**config.mk**
```make
export PLATFORM = asap7
export DESIGN_NAME = dmem_responder
export DESIGN_NICKNAME = d
export VERILOG_FILES = /design/src/rtl/pipe_pkg.sv /design/src/rtl/dmem_array.sv /design/src/rtl/dmem_responder.sv
export SDC_FILE = /design/constraint.sdc
export NUM_CORES = 2
export LEC_CHECK = 0
export ABC_AREA = 1
export BUFFER_PORTS_ARGS = -buffer_cell BUFx4_ASAP7_75t_R
export CAP_MARGIN = 25
export CORE_ASPECT_RATIO = 0.5
export CORE_MARGIN = 3
export CORE_UTILIZATION = 45
export CORNER = WC
export DETAILED_ROUTE_END_ITERATION = 10
export PLACE_DENSITY_LB_ADDON = 0.15
export SLEW_MARGIN = 25
export SYNTH_ARGS = -nofsm -noshare
export SYNTH_HDL_FRONTEND = slang
export SYNTH_SLANG_ARGS = --single-unit
```
**constraint.sdc**
```tcl
# times in ps, capacitances in fF
create_clock -name clk -period 560 [get_ports clk]
set_input_delay 28 -clock clk [delete_from_list [all_inputs] [get_ports clk]]
set_output_delay 28 -clock clk [all_outputs]
set_load 2 [all_outputs]
```
**src/rtl/pipe_pkg.sv**
```systemverilog
// Shared types and constants for the MEM-stage data-memory responder.
package pipe_pkg;

  typedef enum logic [1:0] {
    IDLE = 2'd0,
    WAIT = 2'd1,
    RESP = 2'd2
  } state_e;

  localparam int WORD_W = 32;
  localparam int OFFS_W = 2;

  // Misaligned, or word index beyond the array (upper bits never alias).
  function automatic logic addr_err(input logic [31:0] addr, input logic [31:0] depth);
    logic [31:0] idx;
    idx      = {2'b00, addr[31:OFFS_W]};
    addr_err = (addr[OFFS_W-1:0] != '0) || (idx >= depth);
  endfunction

endpackage

```
**src/rtl/dmem_array.sv**
```systemverilog
// DEPTH x 32 word storage: synchronous write, combinational read, async clear.
module dmem_array
  import pipe_pkg::*;
#(
  parameter int DEPTH = 64,
  parameter int AW    = 6
) (
  input  logic              clk,
  input  logic              resetn,
  input  logic              we,
  input  logic [AW-1:0]     waddr,
  input  logic [WORD_W-1:0] wdata,
  input  logic [AW-1:0]     raddr,
  output logic [WORD_W-1:0] rdata
);

  logic [WORD_W-1:0] rd_words [DEPTH];

  for (genvar gi = 0; gi < DEPTH; gi++) begin : g_word
    logic [WORD_W-1:0] word_q;
    logic [WORD_W-1:0] word_d;

    always_comb begin
      word_d = word_q;
      if (we && (waddr == AW'(gi))) begin
        word_d = wdata;
      end
    end

    always_ff @(posedge clk or negedge resetn) begin
      if (!resetn) begin
        word_q <= '0;
      end else begin
        word_q <= word_d;
      end
    end

    assign rd_words[gi] = word_q;
  end

  assign rdata = rd_words[raddr];

endmodule

```
**src/rtl/dmem_responder.sv**
```systemverilog
// Target end of the MEM-stage load/store interface with configurable wait states.
// Optional error counter output enabled by DMEM_ERR_COUNT_EN.
module dmem_responder
  import pipe_pkg::*;
#(
  parameter int DEPTH    = 64,
  parameter int WAIT_CYC = 2,
  parameter int CNT_W    = 4
) (
  input  logic        clk,
  input  logic        resetn,
  input  logic        req_valid,
  output logic        req_ready,
  input  logic        req_we,
  input  logic [31:0] req_addr,
  input  logic [31:0] req_wdata,
  output logic        rsp_valid,
  input  logic        rsp_ready,
  output logic [31:0] rsp_rdata,
  output logic        rsp_err
`ifdef DMEM_ERR_COUNT_EN
  ,
  output logic [15:0] err_count
`endif
);

  localparam int AW = (DEPTH > 1) ? $clog2(DEPTH) : 1;

  state_e            state_q, state_d;
  logic [CNT_W-1:0]  cnt_q, cnt_d;
  logic              we_q, we_d;
  logic [31:0]       addr_q, addr_d;
  logic [WORD_W-1:0] wdata_q, wdata_d;
  logic [WORD_W-1:0] rdata_q, rdata_d;
  logic              err_q, err_d;

  logic              acc_err;
  logic [AW-1:0]     acc_idx;
  logic              mem_we;
  logic [WORD_W-1:0] mem_rdata;

  assign acc_err = addr_err(addr_q, 32'(DEPTH));
  assign acc_idx = addr_q[OFFS_W +: AW];

  dmem_array #(
    .DEPTH (DEPTH),
    .AW    (AW)
  ) u_array (
    .clk    (clk),
    .resetn (resetn),
    .we     (mem_we),
    .waddr  (acc_idx),
    .wdata  (wdata_q),
    .raddr  (acc_idx),
    .rdata  (mem_rdata)
  );

  // Every request passes through WAIT for WAIT_CYC+1 cycles, so the commit always
  // works from the latched request and latency is WAIT_CYC+1 even when WAIT_CYC=0.
  always_comb begin
    state_d = state_q;
    cnt_d   = cnt_q;
    we_d    = we_q;
    addr_d  = addr_q;
    wdata_d = wdata_q;
    rdata_d = rdata_q;
    err_d   = err_q;
    mem_we  = 1'b0;

    case (state_q)
      IDLE: begin
        if (req_valid) begin
          we_d    = req_we;
          addr_d  = req_addr;
          wdata_d = req_wdata;
          cnt_d   = CNT_W'(WAIT_CYC);
          state_d = WAIT;
        end
      end
      WAIT: begin
        if (cnt_q == '0) begin
          state_d = RESP;
          err_d   = acc_err;
          mem_we  = we_q && !acc_err;
          rdata_d = (!we_q && !acc_err) ? mem_rdata : '0;
        end else begin
          cnt_d = cnt_q - CNT_W'(1);
        end
      end
      RESP: begin
        if (rsp_ready) begin
          state_d = IDLE;
          rdata_d = '0;
          err_d   = 1'b0;
        end
      end
      default: begin
        state_d = IDLE;
      end
    endcase
  end

  always_ff @(posedge clk or negedge resetn) begin
    if (!resetn) begin
      state_q <= IDLE;
      cnt_q   <= '0;
      we_q    <= 1'b0;
      addr_q  <= '0;
      wdata_q <= '0;
      rdata_q <= '0;
      err_q   <= 1'b0;
    end else begin
      state_q <= state_d;
      cnt_q   <= cnt_d;
      we_q    <= we_d;
      addr_q  <= addr_d;
      wdata_q <= wdata_d;
      rdata_q <= rdata_d;
      err_q   <= err_d;
    end
  end

  assign req_ready = (state_q == IDLE);
  assign rsp_valid = (state_q == RESP);
  assign rsp_rdata = rdata_q;
  assign rsp_err   = err_q;

`ifdef DMEM_ERR_COUNT_EN
  logic [15:0] err_cnt_q, err_cnt_d;

  always_comb begin
    err_cnt_d = err_cnt_q;
    if ((state_q == RESP) && rsp_ready && err_q && (err_cnt_q != 16'hFFFF)) begin
      err_cnt_d = err_cnt_q + 16'd1;
    end
  end

  always_ff @(posedge clk or negedge resetn) begin
    if (!resetn) begin
      err_cnt_q <= '0;
    end else begin
      err_cnt_q <= err_cnt_d;
    end
  end

  assign err_count = err_cnt_q;
`endif

endmodule

```
[After elaboration in Yosys (flattened, before gate mapping)]
Cells that the tools add are included.
W data, S select, Z words.
Word-level totals
  bits in registers: 2152
  output and inout port bits: 35
  word-level logic and storage cells: 242
Operators by class
  $add $sub $neg: 1
  order comparisons: 2
  equal/unequal tests: 69
  mux-type cells: 19
  bitwise gates (word level): 1
  reduce and logical (&&, ||, !) cells: 79
Operators by type and width (count)
  $bmux W32 S6: 1
  $eq A6 B6 Y1 const B: 32
  $mux W32: 5
  $eq A6 B5 Y1 const B: 16
  $logic_and A1 B1 Y1: 66
  $pmux W32 S2: 1
  $eq A6 B4 Y1 const B: 8
  $ge A30 B7 Y1 const B: 1
  $eq A6 B3 Y1 const B: 4
  $eq A6 B2 Y1 const B: 2
  $reduce_and A3 Y1: 3
  $mux W4: 2
  $pmux W4 S2: 1
  $ge A7 B7 Y1 const B: 1
  $not A6 Y7: 1
  $eq A6 B1 Y1 const B: 1
  $logic_not A6 Y1: 1
  $mux W2: 3
  $ne A2 B2 Y1 const B: 3
  $pmux W2 S3: 1
  $reduce_bool A2 Y1: 3
  $logic_not A4 Y1: 1
  $mux W1: 4
  $sub A4 B1 Y4 const B: 1
  other kinds (8): 9

[Logic depth before layout (Yosys ltp)]
  word-level depth: 7
  gate-level depth with buffers: 13
  mapped depth without buffers: 9

[Modules after synthesis]
From an unflattened synthesis, not the netlist that was laid out.
Second synthesis, totals
  cells, all modules: 12448
  area total of the unflattened synthesis: 1751.043 um^2
By module, submodules not included
  dmem_array: instances 1, cells an instance 11958, area an instance 1678.756 um^2, seq. area each 776.356 um^2
  dmem_responder: instances 1, cells an instance 490, area an instance 72.288 um^2, seq. area each 39.424 um^2

[Worst setup path before layout]
OpenSTA, ideal clock, no wires.
  path kind: register -> register
  start: reg cnt_q[0]
  end: reg u_array.g_word[45].word_q[0]
  library setup time: 36.0 ps
  data arrival time: 476.9 ps
  data required time: 524.0 ps
  setup slack: 47.1 ps
  stages on the path, launching flop included: 11
  buffers on the path: 3
  clock period less this slack: 512.9 ps
  path through: DFFASRHQNx1 -> NAND2x2 -> NOR2x2 -> AND3x4 -> AND2x2 -> BUFx12f -> NAND3x2 -> BUFx2 -> BUFx2 -> OAI21x1 -> NAND2x2
Between the ends
  cells in the longest elaborated chain, start to end: 4
Ends and longest elaborated chain
  start, declared: line dmem_responder.sv:30  | logic [CNT_W-1:0] cnt_q, cnt_d;
  start signal, assigned: line dmem_responder.sv:114  | cnt_q <= cnt_d;
  $logic_not A4 Y1: line dmem_responder.sv:81  | if (cnt_q == '0) begin
  $mux W1: line dmem_responder.sv:81
  $mux W1: line dmem_responder.sv:70  | case (state_q)
  $logic_and A1 B1 Y1: line dmem_array.sv:25  | if (we && (waddr == AW'(gi))) begin
  end signal, assigned: line dmem_array.sv:34  | word_q <= word_d;
  end, declared: line dmem_array.sv:20  | logic [WORD_W-1:0] word_q;
No other way between the ends.
A chain may end at the register's enable or synchronous reset.

[Worst setup path after layout]
  start: reg addr_q[1]
  end: reg u_array.g_word[21].word_q[9]
Between the ends
  cells in the longest elaborated chain, start to end: 7
Ends and longest elaborated chain
  start, declared: line dmem_responder.sv:32  | logic [31:0] addr_q, addr_d;
  start signal, assigned: line dmem_responder.sv:116  | addr_q <= addr_d;
  $reduce_bool A2 Y1: line pipe_pkg.sv:17  | addr_err = (addr[OFFS_W-1:0] != '0) || (idx >= depth);
  $logic_or A1 B1 Y1: line pipe_pkg.sv:17
  $logic_not A1 Y1: line dmem_responder.sv:84  | mem_we = we_q && !acc_err;
  $logic_and A1 B1 Y1: line dmem_responder.sv:84
  $mux W1: line dmem_responder.sv:81
  $mux W1: line dmem_responder.sv:70
  $logic_and A1 B1 Y1: line dmem_array.sv:25
  end signal, assigned: line dmem_array.sv:34
  end, declared: line dmem_array.sv:20
No other way between the ends.

==> run_results.csv <==
group,metric,value,unit
run_status,outcome,"finished with violations",
run_status,violations,"setup timing",
detailed_routing,dr.first_iter.drc_count,2976,
layout,design_area,2571,um^2
die,die_h,56.09,um
critical_path,cp-start-kind,"flip-flop",
die,dieWidth,106.2,um
critical_path,cp-endpoint,"u_array.g_word[21].word_q[9]$_DFFE_PN0P_",
die,die_area,5955,um^2
critical_path,critical_path_required,689,ps
critical_path,rr_worst_depth,12,
detailed_routing,drt_wl_total,68670,um
synthesis,ys_ff_latch,2152,
place,place_area,2419,um^2
sta,fin_tns_setup,-11988,ps
critical_path,worstSetupPathType,"flip-flop to flip-flop",
global_routing,grt_pass1_vias,140852,
global_routing,grt_overflow,0,
layout,area_growth,13.87,%
global_routing,grt_pass1_wl,96450,um
place,dp_cells,19536,
clock_network,tritoncts,"done",
clock_network,clock-sinks,2152,
critical_path,worstReg2RegEnd,"u_array.g_word[21].word_q[9]$_DFFE_PN0P_",
sta,post-route-period-util,105.2,%
critical_path,critPathArrivalTime,718,ps
die,io_pins,104,
hold_path,hold_class,"primary input to async pin",
sta,setup_ws,-29.38,ps
clock_network,cts-root-buf,"BUFx24",
die,start_util,45.39,%
critical_path,cp_max_fo,10,
critical_path,crit_chain,"AND2x2, AND4x1, NAND2x2, NOR2x2, BUFx6f, NAND3x2, BUFx6f, BUFx12f, BUFx12f, BUFx6f, OAI21x1, NAND2x1",
synthesis,netlist_instances,16316,
sta,worstMarginPinSlew,261.7,ps
clock_network,cts_buffers,118,
layout,fin_cells,20352,
sta,timing.fmax,1697,MHz
layout,layout_common_cells,"4424 x NAND2x1, 2721 x OAI21x1, 2152 x DFFASRHQNx1, 2152 x TIEHIx1, 2096 x INVx1",
detailed_routing,antenna_left,0,
layout,nets,19578,
power,total_power,11.93,mW
layout,nFillCells,25572,
sta,slew_violations,0,
run,maxCapViolCount,0,
critical_path,endpoint_kind,"flip-flop",
global_routing,grt_max_degree,86,
clock_network,clk_pin_slew,25,ps
place,gp_congestion,0.6047,
critical_path,r2r_start,"addr_q[1]$_DFFE_PN0P_",
clock_network,htree_levels,3,
place,dp_hpwl,46940,um
detailed_routing,vias,167056,
global_routing,grt_use_total,13.33,%
sta,fin_crit,589.4,ps
place,io_buffers,103,
clock_network,clockBufferDepth,3,
detailed_routing,remaining_drc_errors,0,
synthesis,ys_seq_area_share,36.13,%
sta,fin_worst_skew,23.49,ps
critical_path,cpMostUsedCell,"BUFx6f",
sta,relSlewSlack,18.21,%
synthesis,ys_types,28,
power,peakVddDrop,3.893,mV
sta,rsz0062_at_grt,"true",
detailed_routing,post_drt_wl_per_cell,3.374,um
critical_path,startpoint,"addr_q[1]$_DFFE_PN0P_",
synthesis,syn_avg_cell_area,0.1384,um^2
synthesis,netlist_area,2258,um^2
detailed_routing,vias_per_cell,8.208,
critical_path,max_stage_delay,100,ps
critical_path,cpMaxStageDelayCell,"DFFASRHQNx1",
layout,diodes,0,
layout,fin_util,51.69,%
detailed_routing,first_pass_iters,7,
layout,layout_commonest_cell,"NAND2x1",
clock_network,clock_latency,174,ps
die,core-area,4974,um^2
power,powerDensity,4641,nW/um^2
layout,drive_gt1_share,14.55,%
power,p_leak,27610,nW
sta,final_hold_viol_count,0,
die,num_rows,184,
synthesis,yosys_warnings,1,
critical_path,rrSetupSlack,-29,ps
sta,setup_violations,1394,
## cells in the mapped netlist (all sizes together)
library cell / number / area [um^2]
AND2: 34 / 2.974
AND3: 3 / 0.3791
AND4: 8 / 0.8165
AO21: 69 / 6.036
AO22: 1 / 0.1312
AOI21: 1024 / 119.4
BUF: 1524 / 163.6
DFFASRHQN: 2152 / 815.8
INV: 2149 / 94.08
NAND2: 4458 / 391.9
NAND3: 2054 / 333.9
NOR2: 110 / 9.798
NOR3: 4 / 1.166
OA21: 2 / 0.2041
OAI21: 2721 / 317.4
OAI22: 1 / 0.1458
OR4: 1 / 0.1021
TIEHI: 1 / 0.04374
## through the flow
stage	hold slack, ps	setup slack [ps]
after detailed placement	39.01	-56.82
after floorplan	-0.2478	47.06
after CTS	0.3505	-21.25
after global placement	40.08	-58.55
final	47.08	-29.38
after global routing	39.15	-36.52
## worst min-delay path by stage
stage / startpoint / endpoint / slack, ps / cells past startpoint
6_report: resetn / u_array.g_word[60].word_q[4]$_DFFE_PN0P_ / 47 / 6
5_1_grt: req_wdata[23] / wdata_q[23]$_DFFE_PN0P_ / 39 / 8
4_1_cts: req_wdata[4] / wdata_q[4]$_DFFE_PN0P_ / 0.4 / 8
3_5_place_dp: resetn / u_array.g_word[30].word_q[20]$_DFFE_PN0P_ / 39 / 1
3_3_place_gp: resetn / u_array.g_word[30].word_q[20]$_DFFE_PN0P_ / 40 / 1
2_1_floorplan: resetn / addr_q[0]$_DFFE_PN0P_ / -0.2 / 0
## per-layer routing
metal | up-vias | share of wire (%) | GRT usage (%) | wire length [um]
M3 | 12310 | 47 | 25.67 | 31980
M4 | 578 | 15 | 4.630 | 10280
M6 | 0 | 0.0015 | 0 | 1
M2 | 98699 | 37 | 33.77 | 25630
M1 | 55465 | - | - | -
M7 | - | 0 | 0 | 0
M5 | 4 | 1.1 | 1.028 | 775
## cells by family (layout without fill, tap and decap cells)
| logic type | after synthesis | count (layout) | synth area share (%) |
|---|---|---|---|
| other cells | 1 | 2152 | 0.001937 |
| simple gates | 6672 | 6672 | 32.82 |
| compound gates | 3818 | 3818 | 19.64 |
| buf+inv | 3673 | 4818 | 11.41 |
| flops | 2152 | 2152 | 36.13 |
## timing repair
action	4_1_cts	5_1_grt
hold buffers	452	0
setup buffers	33	52
hold endpoints to repair	676	0
pin swaps	70	46
cloned	11	25
endpoints found under the setup margin	2063	2039
## area by class of cell
| type | count | area (um^2) | share of cell area (%) |
|---|---|---|---|
| Inverter | 2149 | 96.40 | 3.750 |
| Sequential cell | 2152 | 815.8 | 31.73 |
| Clock buffer | 176 | 62.30 | 2.423 |
| Tie cell | 2152 | 94.13 | 3.661 |
| Multi-Input combinational cell | 10490 | 1187 | 46.15 |
| Clock inverter | 47 | 4.826 | 0.1877 |
| Tap cell | 740 | 21.58 | 0.8393 |
| Timing Repair Buffer | 2446 | 289.5 | 11.26 |
## report_power, final
group	total, mW	switching, mW	internal [mW]
combinational	6.38	4.83	1.53
sequential	2.16	0.105	2.05
clock	3.39	1.39	1.99
total	11.9	6.33	5.57
## state kept, by name (all words and copies together), names as in the netlist
register and count:
we_q 1, addr_q 32, u_array.g_word.word_q 2048, wdata_q 32, rsp_err 1, rsp_rdata 32
cnt_q 4, state_q 2
## critical path: cells and delay by family (launching register included)
family,cells,cell delay (ps)
and+or+nand+nor,6,193
DFF,1,100
AOI/OAI and AO/OA,1,17
buffers and inverters,5,197
Power figures use the tool's default switching activity.
